### src/rtl/flex_counter_mc.sv
// NUM_CH independent up/down counters with load, clear, wrap/saturate mode,
// registered terminal flag and wrap pulse. Define FLEX_CNT_STICKY_EN for sticky wrap status.
module flex_counter_mc #(
  parameter int unsigned NUM_CNT_BITS = 4,
  parameter int unsigned NUM_CH       = 2
) (
  input  logic                           clk,
  input  logic                           n_rst,
  input  logic [NUM_CH-1:0]              clear,
  input  logic [NUM_CH-1:0]              count_enable,
  input  logic [NUM_CH-1:0]              count_down,
  input  logic [NUM_CH-1:0]              sat_mode,
  input  logic [NUM_CH-1:0]              load,
  input  logic [NUM_CH*NUM_CNT_BITS-1:0] load_val,
  input  logic [NUM_CH*NUM_CNT_BITS-1:0] rollover_val,
  output logic [NUM_CH*NUM_CNT_BITS-1:0] count_out,
  output logic [NUM_CH-1:0]              rollover_flag,
  output logic [NUM_CH-1:0]              wrap_pulse,
  output logic [NUM_CH-1:0]              wrap_sticky,
  input  logic [NUM_CH-1:0]              sticky_clr
);

  localparam int unsigned W = NUM_CNT_BITS;

  for (genvar i = 0; i < int'(NUM_CH); i++) begin : g_ch
    logic [W-1:0] cnt_q;
    logic [W-1:0] cnt_d;
    logic [W-1:0] r;
    logic [W-1:0] lv;
    logic         flag_q;
    logic         flag_d;
    logic         wrap_q;
    logic         wrap_d;

    assign r  = rollover_val[i*W +: W];
    assign lv = load_val[i*W +: W];

    // Next-state: clear > load > count step > hold; R==0 disables stepping.
    always_comb begin
      cnt_d  = cnt_q;
      wrap_d = 1'b0;
      if (clear[i]) begin
        cnt_d = '0;
      end else if (load[i]) begin
        cnt_d = lv;
      end else if (count_enable[i] && (r != '0)) begin
        if (!count_down[i]) begin
          if (cnt_q < r) begin
            cnt_d = cnt_q + W'(1);
          end else if (!sat_mode[i]) begin
            cnt_d  = W'(1);
            wrap_d = 1'b1;
          end
        end else begin
          if (cnt_q > W'(1)) begin
            cnt_d = cnt_q - W'(1);
          end else if (!sat_mode[i]) begin
            cnt_d  = r;
            wrap_d = 1'b1;
          end
        end
      end
      flag_d = (r != '0) && (count_down[i] ? (cnt_d <= W'(1)) : (cnt_d >= r));
    end

    always_ff @(posedge clk or negedge n_rst) begin
      if (!n_rst) begin
        cnt_q  <= '0;
        flag_q <= 1'b0;
        wrap_q <= 1'b0;
      end else begin
        cnt_q  <= cnt_d;
        flag_q <= flag_d;
        wrap_q <= wrap_d;
      end
    end

    assign count_out[i*W +: W] = cnt_q;
    assign rollover_flag[i]    = flag_q;
    assign wrap_pulse[i]       = wrap_q;

`ifdef FLEX_CNT_STICKY_EN
    logic sticky_q;

    // Set takes priority over a simultaneous clear.
    always_ff @(posedge clk or negedge n_rst) begin
      if (!n_rst) begin
        sticky_q <= 1'b0;
      end else if (wrap_d) begin
        sticky_q <= 1'b1;
      end else if (sticky_clr[i]) begin
        sticky_q <= 1'b0;
      end
    end

    assign wrap_sticky[i] = sticky_q;
`else
    logic unused_sticky_clr;
    assign unused_sticky_clr = sticky_clr[i];
    assign wrap_sticky[i]    = 1'b0;
`endif
  end

endmodule

### config.mk
export PLATFORM = asap7
export DESIGN_NAME = flex_counter_mc
export DESIGN_NICKNAME = d
export VERILOG_FILES = /design/src/rtl/flex_counter_mc.sv
export SDC_FILE = /design/constraint.sdc
export NUM_CORES = 1
export LEC_CHECK = 0
export BUFFER_PORTS_ARGS = -buffer_cell BUFx2_ASAP7_75t_R
export CAP_MARGIN = 5
export CORE_MARGIN = 0.75
export CORE_UTILIZATION = 55
export CORNER = WC
export CTS_BUF_LIST = BUFx8_ASAP7_75t_R
export DETAILED_ROUTE_END_ITERATION = 16
export PLACE_DENSITY_LB_ADDON = 0.3
export SLEW_MARGIN = 0
export SYNTH_ARGS = -nofsm -noshare
export SYNTH_HDL_FRONTEND = slang
export SYNTH_SLANG_ARGS = --single-unit
### constraint.sdc
# times in ps, capacitances in fF
create_clock -name clk -period 1620 [get_ports clk]
set_input_delay 81 -clock clk [delete_from_list [all_inputs] [get_ports clk]]
set_output_delay 81 -clock clk [all_outputs]
set_load 10 [all_outputs]
---- Yosys cells after proc, flatten, opt, wreduce, memory -nomap -nowiden ----
Cells that the tools add are included.
cells by class
  order comparisons ....................... 8
  add/sub/neg operators ................... 4
  mux-type cells .......................... 32
  reduce and logical (&&, ||, !) cells .... 6
operators with widths
  operator                                                       count
  two-way mux 4 bit                                              16
  two-way mux 1 bit                                              16
  adder 4 x 1 -> 4 bit, second input constant                    2
  >= comparator 4 bit                                            2
  greater-than comparator 4 x 1 -> 1 bit, second input constant  2
  <= comparator 4 x 1 -> 1 bit, second input constant            2
  < comparator 4 bit                                             2
  nonzero test 4 bit                                             2
  subtractor 4 x 1 -> 4 bit, second input constant               2
  logical AND 1 bit                                              4
storage, ports and cells
  output and inout bits ................... 14
  logic and storage cells ................. 56
  input bits .............................. 30
  register bits ........................... 12

---- Depth between registers and ports, before layout ----
Gate-level depths: netlist of run 1.
  depth in word-level cells ............... 9
  mapped depth ............................ 11
  depth with buffers taken out ............ 9

---- Worst setup path before layout of run 1 ----
Ideal clock, no wire load.
  path type ............................... flip-flop to flip-flop
  start ................................... register g_ch[0].cnt_q[1]
  end ..................................... register g_ch[0].flag_q
  cell stages (with the launch flop) ...... 12
  period minus slack after synthesis ...... 576.8 ps
  arrival time ............................ 566.2 ps
  required time ........................... 1609.4 ps
  path buffers ............................ 3
  slack ................................... 1043.2 ps
  library setup time ...................... 10.6 ps
  cells stage by stage .................... DFFASRHQNx1 BUFx4f INVx2 OA211x2 AO32x1 OR3x1 OA211x2 BUFx6f MAJx2 AO31x2 OA211x2 BUFx6f
on the way
  longest elaborated chain between the ends .. 9
  elaborated cells on any way between the ends .. 16
  those cells by class .................... 2 x add/sub; 4 x order compare; 9 x mux; 1 x reduce/logical
ends and longest elaborated chain
  what                                                                 line    RTL
  start: declaration                                                   26      logic [W-1:0] cnt_q;
  start signal: assignment                                             72      cnt_q <= cnt_d;
  adder 4 x 1 -> 4 bit, or another cell as far along                   49      cnt_d = cnt_q + W'(1);
  two-way mux 4 bit, on equally long branches                          48, 55
  two-way mux 4 bit                                                    47      if (!count_down[i]) begin
  two-way mux 4 bit *                                                  46      end else if (count_enable[i] && (r != '0)) begin
  two-way mux 4 bit *                                                  44      end else if (load[i]) begin
  two-way mux 4 bit *                                                  42      if (clear[i]) begin
  named net g_ch[0].cnt_d[1]                                           27      logic [W-1:0] cnt_d;
  >= comparator 4 bit or <= comparator 4 x 1 -> 1 bit (tied branches)  63      flag_d = (r != '0) && (count_down[i] ? (cnt_d <= W'(1)) : (cnt_d >= r));
  two-way mux 1 bit *                                                  63
  logical AND 1 bit *                                                  63
  named net g_ch[0].flag_d                                             31      logic flag_d;
  end signal: assignment                                               73      flag_q <= flag_d;
  end: declaration                                                     30      logic flag_q;
The timed path passes the listed nets; every way through them passes the cells marked *.

---- Worst setup path after layout of run 1 ----
  start ................................... register g_ch[1].cnt_q[2]
  end ..................................... register g_ch[1].flag_q
on the way
  longest elaborated chain between the ends .. 9
  elaborated cells on any way between the ends .. 16
  those cells by class .................... 2 x add/sub; 4 x order compare; 9 x mux; 1 x reduce/logical
ends and longest elaborated chain
  what                                                                 line
  start: declaration                                                   26
  start signal: assignment                                             72
  adder 4 x 1 -> 4 bit, or another cell as far along                   49
  two-way mux 4 bit, on equally long branches                          48, 55
  two-way mux 4 bit                                                    47
  two-way mux 4 bit *                                                  46
  two-way mux 4 bit *                                                  44
  two-way mux 4 bit *                                                  42
  named net g_ch[1].cnt_d[2]                                           27
  >= comparator 4 bit or <= comparator 4 x 1 -> 1 bit (tied branches)  63
  two-way mux 1 bit *                                                  63
  logical AND 1 bit *                                                  63
  named net g_ch[1].flag_d                                             31
  end signal: assignment                                               73
  end: declaration                                                     30
Marks and branches as above.

==> flow_summary.json, run 1 <==
{
  "p_per_area_nw_per_um2": 1116,
  "overflow": 0,
  "grt_max_degree": 16,
  "synth-async-reset-ratio": 1.000,
  "area_growth_pct": 12.80,
  "cts_buffer_depth": 2,
  "drc": 0,
  "utilization": 0.6317,
  "diodes": 0,
  "die_h_um": 8.637,
  "setup_viol": 0,
  "design_area_um2": 31.61,
  "slew_violations": 0,
  "seq_area_frac_synth": 0.1623,
  "n_fill_cell": 308,
  "path_class": "reg -> reg",
  "cap_violations": 0,
  "ctsResizeCount": 0,
  "cts_num_sinks": 12,
  "gp_congestion": 0.5364,
  "status": "completed",
  "synth_top_area_share": 0.1623,
  "dpl_cell_area_um2": 30.91,
  "ir_drop_uv": 365.4,
  "ys_warn_count": 1,
  "ant_nets": 0,
  "dieWidth_um": 8.637,
  "clock-root-buffer": "BUFx8",
  "drt_iter0_drc": 75,
  "min_path_type": "in -> async",
  "synthDistinctLibCells": 43,
  "avgRoutedWirePerCell_um": 1.811,
  "p_leak_nw": 307.4,
  "synthFlopType": "DFFASRHQNx1",
  "setup_tns_ps": 0,
  "clkTransAtPathRegs_ps": 18,
  "cts_made_buffers": 3,
  "dieArea_um2": 74.60,
  "cp_max_fo": 12,
  "final_hold_viol_count": 0,
  "fin_crit_ps": 616.8,
  "dr.pass1.iters": 4,
  "clk_latency_ps": 61,
  "ff_latch_area_um2": 4.549,
  "fin_skew_ps": 1.904,
  "syn_inst": 246,
  "worst_hold_slack_ps": 24.57,
  "cts_tree": "done",
  "cts_setup_buffers": 0,
  "endpoint_kind": "register",
  "via_per_inst": 7.517,
  "ctsHoldBuffers": 0,
  "vias": 2503,
  "multi_input_area_um2": 20.06,
  "cp-start-kind": "register",
  "fin_crit_sh": 0.3807,
  "hpwl_um": 485.7,
  "yosysTopAreaCell": "DFFASRHQNx1",
  "port_buffers": 39,
  "max_freq_mhz": 1621,
  "ys_ff_latch": 12,
  "synth_most_common_cell": "INVx1",
  "start_util": 0.5600,
  "setup_ws_ps": 1003,
  "rr_worst_depth": 8,
  "avgSynthCellArea_um2": 0.1139,
  "drive_gt1_frac": 0.3808,
  "fp-row-count": 26,
  "io_pins": 44,
  "design.core.area_um2": 50.04,
  "relSlewSlack": 0.3710,
  "synth_area_um2": 28.02,
  "rsz0062_at_grt": "no",
  "grt_pass1_vias": 2303,
  "htreeDepth": 1,
  "nets": 312,
  "required_ps": 1651,
  "pre_cts_slack_ps": 1003,
  "worst_slew_pin_slew_ps": 201.3,
  "grtUsageTotal": 0.1005,
  "grt_pass1_wl_um": 999,
  "yosys-top-cells-area": "DFFASRHQNx1 16%, AO21x1 6.9%, OA211x2 6.7%",
  "ys_top_cells_by_count": "29 x INVx1, 22 x AO21x1, 18 x OA21x2, 16 x OA211x2, 15 x NAND2x1",
  "wl_um": 603,
  "crit_arrival_ps": 647
}
layout make-up:
class | count | area share
Inverter | 30 | 0.04197
Tap cell | 52 | 0.04797
Sequential cell | 12 | 0.1439
Clock buffer | 4 | 0.02214
Multi-Input combinational cell | 182 | 0.6347
Timing Repair Buffer | 39 | 0.08994
Tie cell | 14 | 0.01937
path summary, 6_finish.rpt:
path | startpoint | end | slack [ps]
max | g_ch[1].cnt_q[2] | g_ch[1].flag_q | 1003
min | n_rst | g_ch[1].flag_q | 25
min reg2reg | g_ch[0].cnt_q[0] | g_ch[0].cnt_q[0] | 166
max reg2reg | g_ch[1].cnt_q[2] | g_ch[1].flag_q | 1003
max in group asynchronous | n_rst | g_ch[0].cnt_q[2] | 1575
min in group clk | clear[1] | g_ch[1].cnt_q[0] | 45
kinds of logic (layout without fill, tap and decap cells):
kind of cell | after synthesis | count (layout) | share of synthesized area
other | 2 | 14 | 0.003122
AND/OR/NAND/NOR | 88 | 88 | 0.3117
buffers and inverters | 50 | 73 | 0.1186
adder cells (fa/ha/maj) | 1 | 1 | 0.004683
AO/OA/AOI/OAI | 86 | 86 | 0.3580
flip-flops | 12 | 12 | 0.1623
XOR/XNOR | 7 | 7 | 0.04162
registers in the layout (all words and copies together) (netlist names):
name / count
g_ch.wrap_q: 2
g_ch.cnt_q: 8
g_ch.flag_q: 2
where the power goes:
part	internal, mW	switching [mW]	total [mW]	leakage, nW
Combinational	0.00834	0.0102	0.0188	269
Clock	0.00652	0.00242	0.00894	13.2
Sequential	0.00567	0.00184	0.00754	25.6
Total	0.0205	0.0144	0.0353	307
cell usage in the layout, fill, tap and decap left out, types with 8 or more instances in the layout:
master       synthesis  final
AND2x2              12     12
INVx1               29     29
OA211x2             16     16
TIEHIx1              1     12
AO21x1              22     22
OA21x2              18     18
AND3x1              10     10
BUFx2               13     39
OR4x1                8      8
OR3x1                8      8
DFFASRHQNx1         12     12
NAND2x1             15     15
metal layers:
| layer | share of wire | track usage | routed length (µm) |
|---|---|---|---|
| M7 | 0 | 0 | 0 |
| M6 | 0 | 0 | 0 |
| M5 | 0.032 | 0.02635 | 19 |
| M4 | 0.13 | 0.03106 | 78 |
| M3 | 0.45 | 0.1877 | 274 |
| M2 | 0.38 | 0.2432 | 230 |
metrics by stage:
stage               total power [mW]  instances
floorplan                    0.02397        258
global placement             0.02615        329
detailed placement           0.02623        329
CTS                          0.03519        333
global route                 0.03647        333
finish                       0.03526        333
critical path, stage by stage (launching register included):
cell and delay, ps:
DFFASRHQNx1 151, XOR2x2 75, AND4x1 84, AOI211x1 41, OR5x1 81, AND2x2 42, OR4x1 59, OA21x2 40
OAI21x1 12
No activity file was read; power rests on OpenSTA's default activity.
==> run 2: changes to the inputs <==
ABC_AREA = 1   (was default)
CORE_UTILIZATION = 52   (was 55)
clock period = 495 ps   (was 1620 ps; I/O delays follow)
==> flow_summary.json, run 2 <==
{
  "grt_pass1_wl_um": 928,
  "via_per_inst": 6.175,
  "final_hold_viol_count": 0,
  "wl_um": 570,
  "cap_violations": 0,
  "gp_congestion": 0.6150,
  "min_path_type": "in -> reg",
  "grtUsageTotal": 0.08950,
  "stdcell_count": 388,
  "synth_most_common_cell": "OAI21x1",
  "n_fill_cell": 329,
  "cts_tree": "done",
  "path_class": "reg -> reg",
  "drc": 0,
  "grt.m2_usage": 0.2070,
  "start_util": 0.5389,
  "vias": 2396,
  "worst_hold_slack_ps": 10.18,
  "grt_max_degree": 13,
  "ys_warn_count": 1,
  "dp.cells": 374,
  "avgRoutedWirePerCell_um": 1.469,
  "fin_skew_ps": 1.857,
  "timing.rr.start": "g_ch[0].cnt_q[1]",
  "globalRoute.busiestLayer": "M2",
  "clock-root-buffer": "BUFx8",
  "required_ps": 525,
  "dieArea_um2": 81.05,
  "overflow": 0,
  "ir_drop_uv": 1419,
  "drt_iter0_drc": 52,
  "layout_commonest_cell": "BUFx2",
  "setup_tns_ps": 0,
  "nets": 365,
  "slew_violations": 0,
  "p_leak_nw": 363.5,
  "cp-start-kind": "register",
  "cts_made_buffers": 3,
  "synth_top_area_share": 0.1594,
  "grt_pass1_vias": 2276,
  "dpl_cell_area_um2": 33.94,
  "cts_buffer_depth": 2,
  "clk_latency_ps": 60,
  "rsz0062_at_grt": "yes",
  "cp_max_fo": 4,
  "relSlewSlack": 0.6205,
  "yosysTopAreaCell": "OAI21x1",
  "synthDistinctLibCells": 38,
  "endpoint_kind": "register",
  "ys_top_cells_by_count": "40 x OAI21x1, 34 x INVx1, 30 x NOR2x1, 28 x NAND2x1, 22 x AOI21x1",
  "ant_nets": 0,
  "p_per_area_nw_per_um2": 3423,
  "clkTransAtPathRegs_ps": 18,
  "regMostFlops": "g_ch.cnt_q",
  "m4_usage": 0.02243,
  "top_regs": "g_ch.cnt_q x8, g_ch.flag_q x2, g_ch.wrap_q x2",
  "crit_arrival_ps": 520,
  "largest_reg_flops": 8,
  "area_growth_pct": 21.51,
  "seq_area_frac_synth": 0.1554,
  "htreeDepth": 1,
  "setup_viol": 0,
  "io_pins": 44,
  "synth-async-reset-ratio": 1.000,
  "design_area_um2": 35.58,
  "synth_area_um2": 29.28,
  "cp-startpoint": "g_ch[0].cnt_q[1]",
  "final_cell_mix": "62 x BUFx2, 41 x OAI21x1, 32 x INVx1, 28 x NOR2x1, 28 x NAND2x1",
  "ys_ff_latch": 12,
  "die_h_um": 9.003,
  "design.core.area_um2": 54.33,
  "diodes": 0,
  "min_from": "load_val[0]",
  "m3_usage": 0.1829,
  "dieWidth_um": 9.003,
  "syn_inst": 268,
  "worst_slew_pin_slew_ps": 121.4,
  "status": "completed",
  "avgSynthCellArea_um2": 0.1092,
  "max_freq_mhz": 2040,
  "setup_ws_ps": 4.818,
  "hpwl_um": 484.9,
  "synthFlopType": "DFFASRHQNx1",
  "fin_crit_sh": 0.9903,
  "pre_cts_slack_ps": -1.878,
  "port_buffers": 39,
  "fp-row-count": 27,
  "dr.pass1.iters": 2,
  "fin_crit_ps": 490.2,
  "cts_num_sinks": 12,
  "yosys-top-cells-area": "OAI21x1 16%, DFFASRHQNx1 16%, NOR2x1 9.0%",
  "drive_gt1_frac": 0.3743
}
-- run 2: cell count changes in the layout (fill, tap and decap cells not counted), sizes merged, moves of 8 or more --
cell   change
INV       +16
NOR2      +27
OR4        -8
OA21      -10
OA211     -15
AOI21     +20
OAI21     +34
NAND2     +14
AND3       -9
BUF       +30
AO21       -9
-- run 2: cell families after synthesis --
group                  Yosys count  synth area share
AND/OR/NAND/NOR                 93            0.3088
AO/OA/AOI/OAI                   85            0.3227
buffers and inverters           66            0.1534
flip-flops                      12            0.1554
XOR/XNOR                        10           0.05677
other                            2          0.002988
-- run 2: layout make-up --
class                      count  area [µm²]  area share
timing repair buffer          69       5.424      0.1525
inverter                      46       2.333     0.06557
sequential                    12       4.549      0.1279
multi-input combinational    189       20.38      0.5729
tie                           14      0.6124     0.01721
tap                           54       1.575     0.04426
clock buffer                   4      0.6998     0.01967
-- run 2: metrics by stage --
step | utilization | power (mW)
final | 0.6549 | 0.1218
after global routing | 0.6549 | 0.1264
after CTS | 0.6406 | 0.1199
after detailed placement | 0.6248 | 0.09057
after global placement | 0.6248 | 0.09001
after floorplan | - | 0.07947
-- run 2: where the power goes --
group / internal, mW / switching [mW]
Clock: 0.0213 / 0.00764
Combinational: 0.0285 / 0.0446
Sequential: 0.0180 / 0.00138
Total: 0.0678 / 0.0536
-- run 2: final timing paths --
| check | to | slack, ps | depth (start not counted) |
|---|---|---|---|
| min reg2reg | g_ch[1].cnt_q[0] | 159 | 4 |
| min | g_ch[0].cnt_q[0] | 10 | 3 |
| max in group asynchronous | g_ch[1].cnt_q[1] | 457 | 3 |
| max | g_ch[0].flag_q | 5 | 10 |
| max reg2reg | g_ch[0].flag_q | 5 | 10 |
| min in group asynchronous | g_ch[0].wrap_q | 15 | 3 |
-- run 2: worst max-delay path, cell delays in order (launching register included) --
cell and delay (ps):
DFFASRHQNx1 115, BUFx3 51, NOR2x1 26, NAND2x1 18, XOR2x2 51, OAI21x1 15
OAI21x1 23, AOI21x1 29, BUFx2 39, OR4x2 71, AOI21x1 21
-- run 2: per-layer routing --
layer	wire, µm	vias to the layer above	share of wire
M7	0	-	0
M6	0	0	0
M5	24	0	0.042
M4	65	36	0.11
M3	275	164	0.48
M2	204	1236	0.36
M1	-	960	-
-- run 2: what timing repair did --
action,in CTS,in global routing
setup buffers,0,7
cloned,0,1
endpoints found under the hold margin,12,0
gates resized for setup,1,3
pin swaps,0,11
hold buffers,2,0
endpoints found under the setup margin,1,2
==> run 3: changes to the inputs <==
CORE_ASPECT_RATIO = 1.25   (was default)
CORE_UTILIZATION = 25   (was 52)
PLACE_DENSITY_LB_ADDON = 0.15   (was 0.3)
==> flow_summary.json, run 3 (synthesized netlist as in run 2, its figures left out) <==
{
  "layout_commonest_cell": "BUFx2",
  "cp_max_fo": 4,
  "dr.pass1.iters": 3,
  "cp-start-kind": "register",
  "dieWidth_um": 11.18,
  "dp.cells": 422,
  "fp-row-count": 44,
  "regMostFlops": "g_ch.cnt_q",
  "drt_iter0_drc": 18,
  "whs_path_depth": 3,
  "fin_crit_ps": 491.3,
  "area_growth_pct": 27.59,
  "utilization": 0.3253,
  "design_area_um2": 37.35,
  "setup_tns_ps": 0,
  "min_from": "load_val[0]",
  "cts_buffer_depth": 2,
  "design.core.area_um2": 114.8,
  "relSlewSlack": 0.6142,
  "top_regs": "g_ch.cnt_q x8, g_ch.flag_q x2, g_ch.wrap_q x2",
  "avgRoutedWirePerCell_um": 1.531,
  "min_path_type": "in -> reg",
  "m4_usage": 0.005900,
  "cts_made_buffers": 3,
  "p_per_area_nw_per_um2": 3330,
  "wl_m2_um": 249,
  "port_buffers": 39,
  "cp-startpoint": "g_ch[0].cnt_q[0]",
  "fin_crit_sh": 0.9925,
  "setup_viol": 0,
  "drc": 0,
  "dpl_cell_area_um2": 35.90,
  "clock-root-buffer": "BUFx8",
  "cap_violations": 0,
  "rr_endpoint": "g_ch[0].flag_q",
  "worst_hold_slack_ps": 7.628,
  "slew_violations": 0,
  "cts_num_sinks": 12,
  "path_class": "reg -> reg",
  "cts_tree": "done",
  "endpoint_kind": "register",
  "drive_gt1_frac": 0.3942,
  "m3_usage": 0.1347,
  "multi_input_area_um2": 20.32,
  "diodes": 0,
  "via_per_inst": 5.275,
  "io_pins": 44,
  "grt_max_degree": 13,
  "clkTransAtPathRegs_ps": 17,
  "wl_m4_um": 29,
  "overflow": 0,
  "gp_congestion": 0.5086,
  "worst-r2r-setup-slack_ps": 4,
  "clk_latency_ps": 61,
  "p_leak_nw": 378.9,
  "dieArea_um2": 152.0,
  "ff_latch_area_um2": 4.549,
  "grt_pass1_vias": 2307,
  "required_ps": 525,
  "ant_nets": 0,
  "timing.rr.start": "g_ch[0].cnt_q[0]",
  "fin_skew_ps": 1.968,
  "hpwl_um": 580.5,
  "grt_pass1_wl_mm": 1.097,
  "worst_slew_pin_slew_ps": 123.5,
  "globalRoute.busiestLayer": "M3",
  "wl_m3_um": 367,
  "whs_endpoint": "g_ch[0].cnt_q[0]",
  "htreeDepth": 1,
  "max_freq_mhz": 2036,
  "wl_um": 663,
  "crit_arrival_ps": 521,
  "grt.m2_usage": 0.1150,
  "largest_reg_flops": 8,
  "rr_worst_depth": 9,
  "status": "completed",
  "final_hold_viol_count": 0,
  "ir_drop_uv": 1028,
  "nets": 376,
  "vias": 2284,
  "grtUsageTotal": 0.05691,
  "die_h_um": 13.60,
  "start_util": 0.2550,
  "final_cell_mix": "71 x BUFx2, 40 x OAI21x1, 33 x INVx1, 28 x NOR2x1, 28 x NAND2x1",
  "n_fill_cell": 624,
  "stdcell_count": 433,
  "rsz0062_at_grt": "yes"
}
run 3: repair_timing:
action | CTS | global route
endpoints found under the hold margin | 12 | 0
pin swaps | 5 | 10
gates resized for setup | 5 | 1
setup buffers | 1 | 4
setup endpoints to repair | 2 | 2
hold buffers | 2 | 0
run 3: metal layers:
metal / vias to the layer above / part of all wire
M3: 71 / 0.55
M4: 17 / 0.044
M2: 1217 / 0.38
M1: 979 / -
M6: 0 / 0
M7: - / 0
M5: 0 / 0.024
run 3: power by group:
part / internal, mW / switching (mW) / leakage, nW
clock network: 0.0213 / 0.00794 / 13.2
registers: 0.0180 / 0.00154 / 25.4
logic: 0.0304 / 0.0448 / 340
run 3: stage by stage:
stage / power [mW] / setup WS [ps]
floorplan: 0.07947 / -12.89
global placement: 0.09379 / -7.601
CTS: 0.1247 / -1.645
detailed placement: 0.09374 / -9.690
global route: 0.1300 / -14.03
finish: 0.1244 / 3.730
run 3: how the worst max path moves through the flow:
| stage | to | cells past startpoint |
|---|---|---|
| 2_1_floorplan | g_ch[1].flag_q | 11 |
| 3_3_place_gp | g_ch[1].flag_q | 10 |
| 3_5_place_dp | g_ch[1].flag_q | 10 |
| 4_1_cts | g_ch[0].flag_q | 11 |
| 5_1_grt | g_ch[0].flag_q | 14 |
| 6_report | g_ch[0].flag_q | 9 |
run 3: worst max-delay path, stage by stage, from the launching register on:
cell	delay, ps
DFFASRHQNx1	109
BUFx2	57
XNOR2x2	62
OA21x2	38
NAND2x1	19
OAI21x1	20
AOI21x1	41
NOR2x2	28
OR4x2	67
AOI21x1	19
run 3: final cells by class:
class / instances / area share
multi-input cells: 188 / 0.5441
repair buffers: 81 / 0.1682
flip-flops and latches: 12 / 0.1218
well taps: 88 / 0.06870
inverters: 46 / 0.06206
clock buffers: 4 / 0.01874
tie cells: 14 / 0.01639
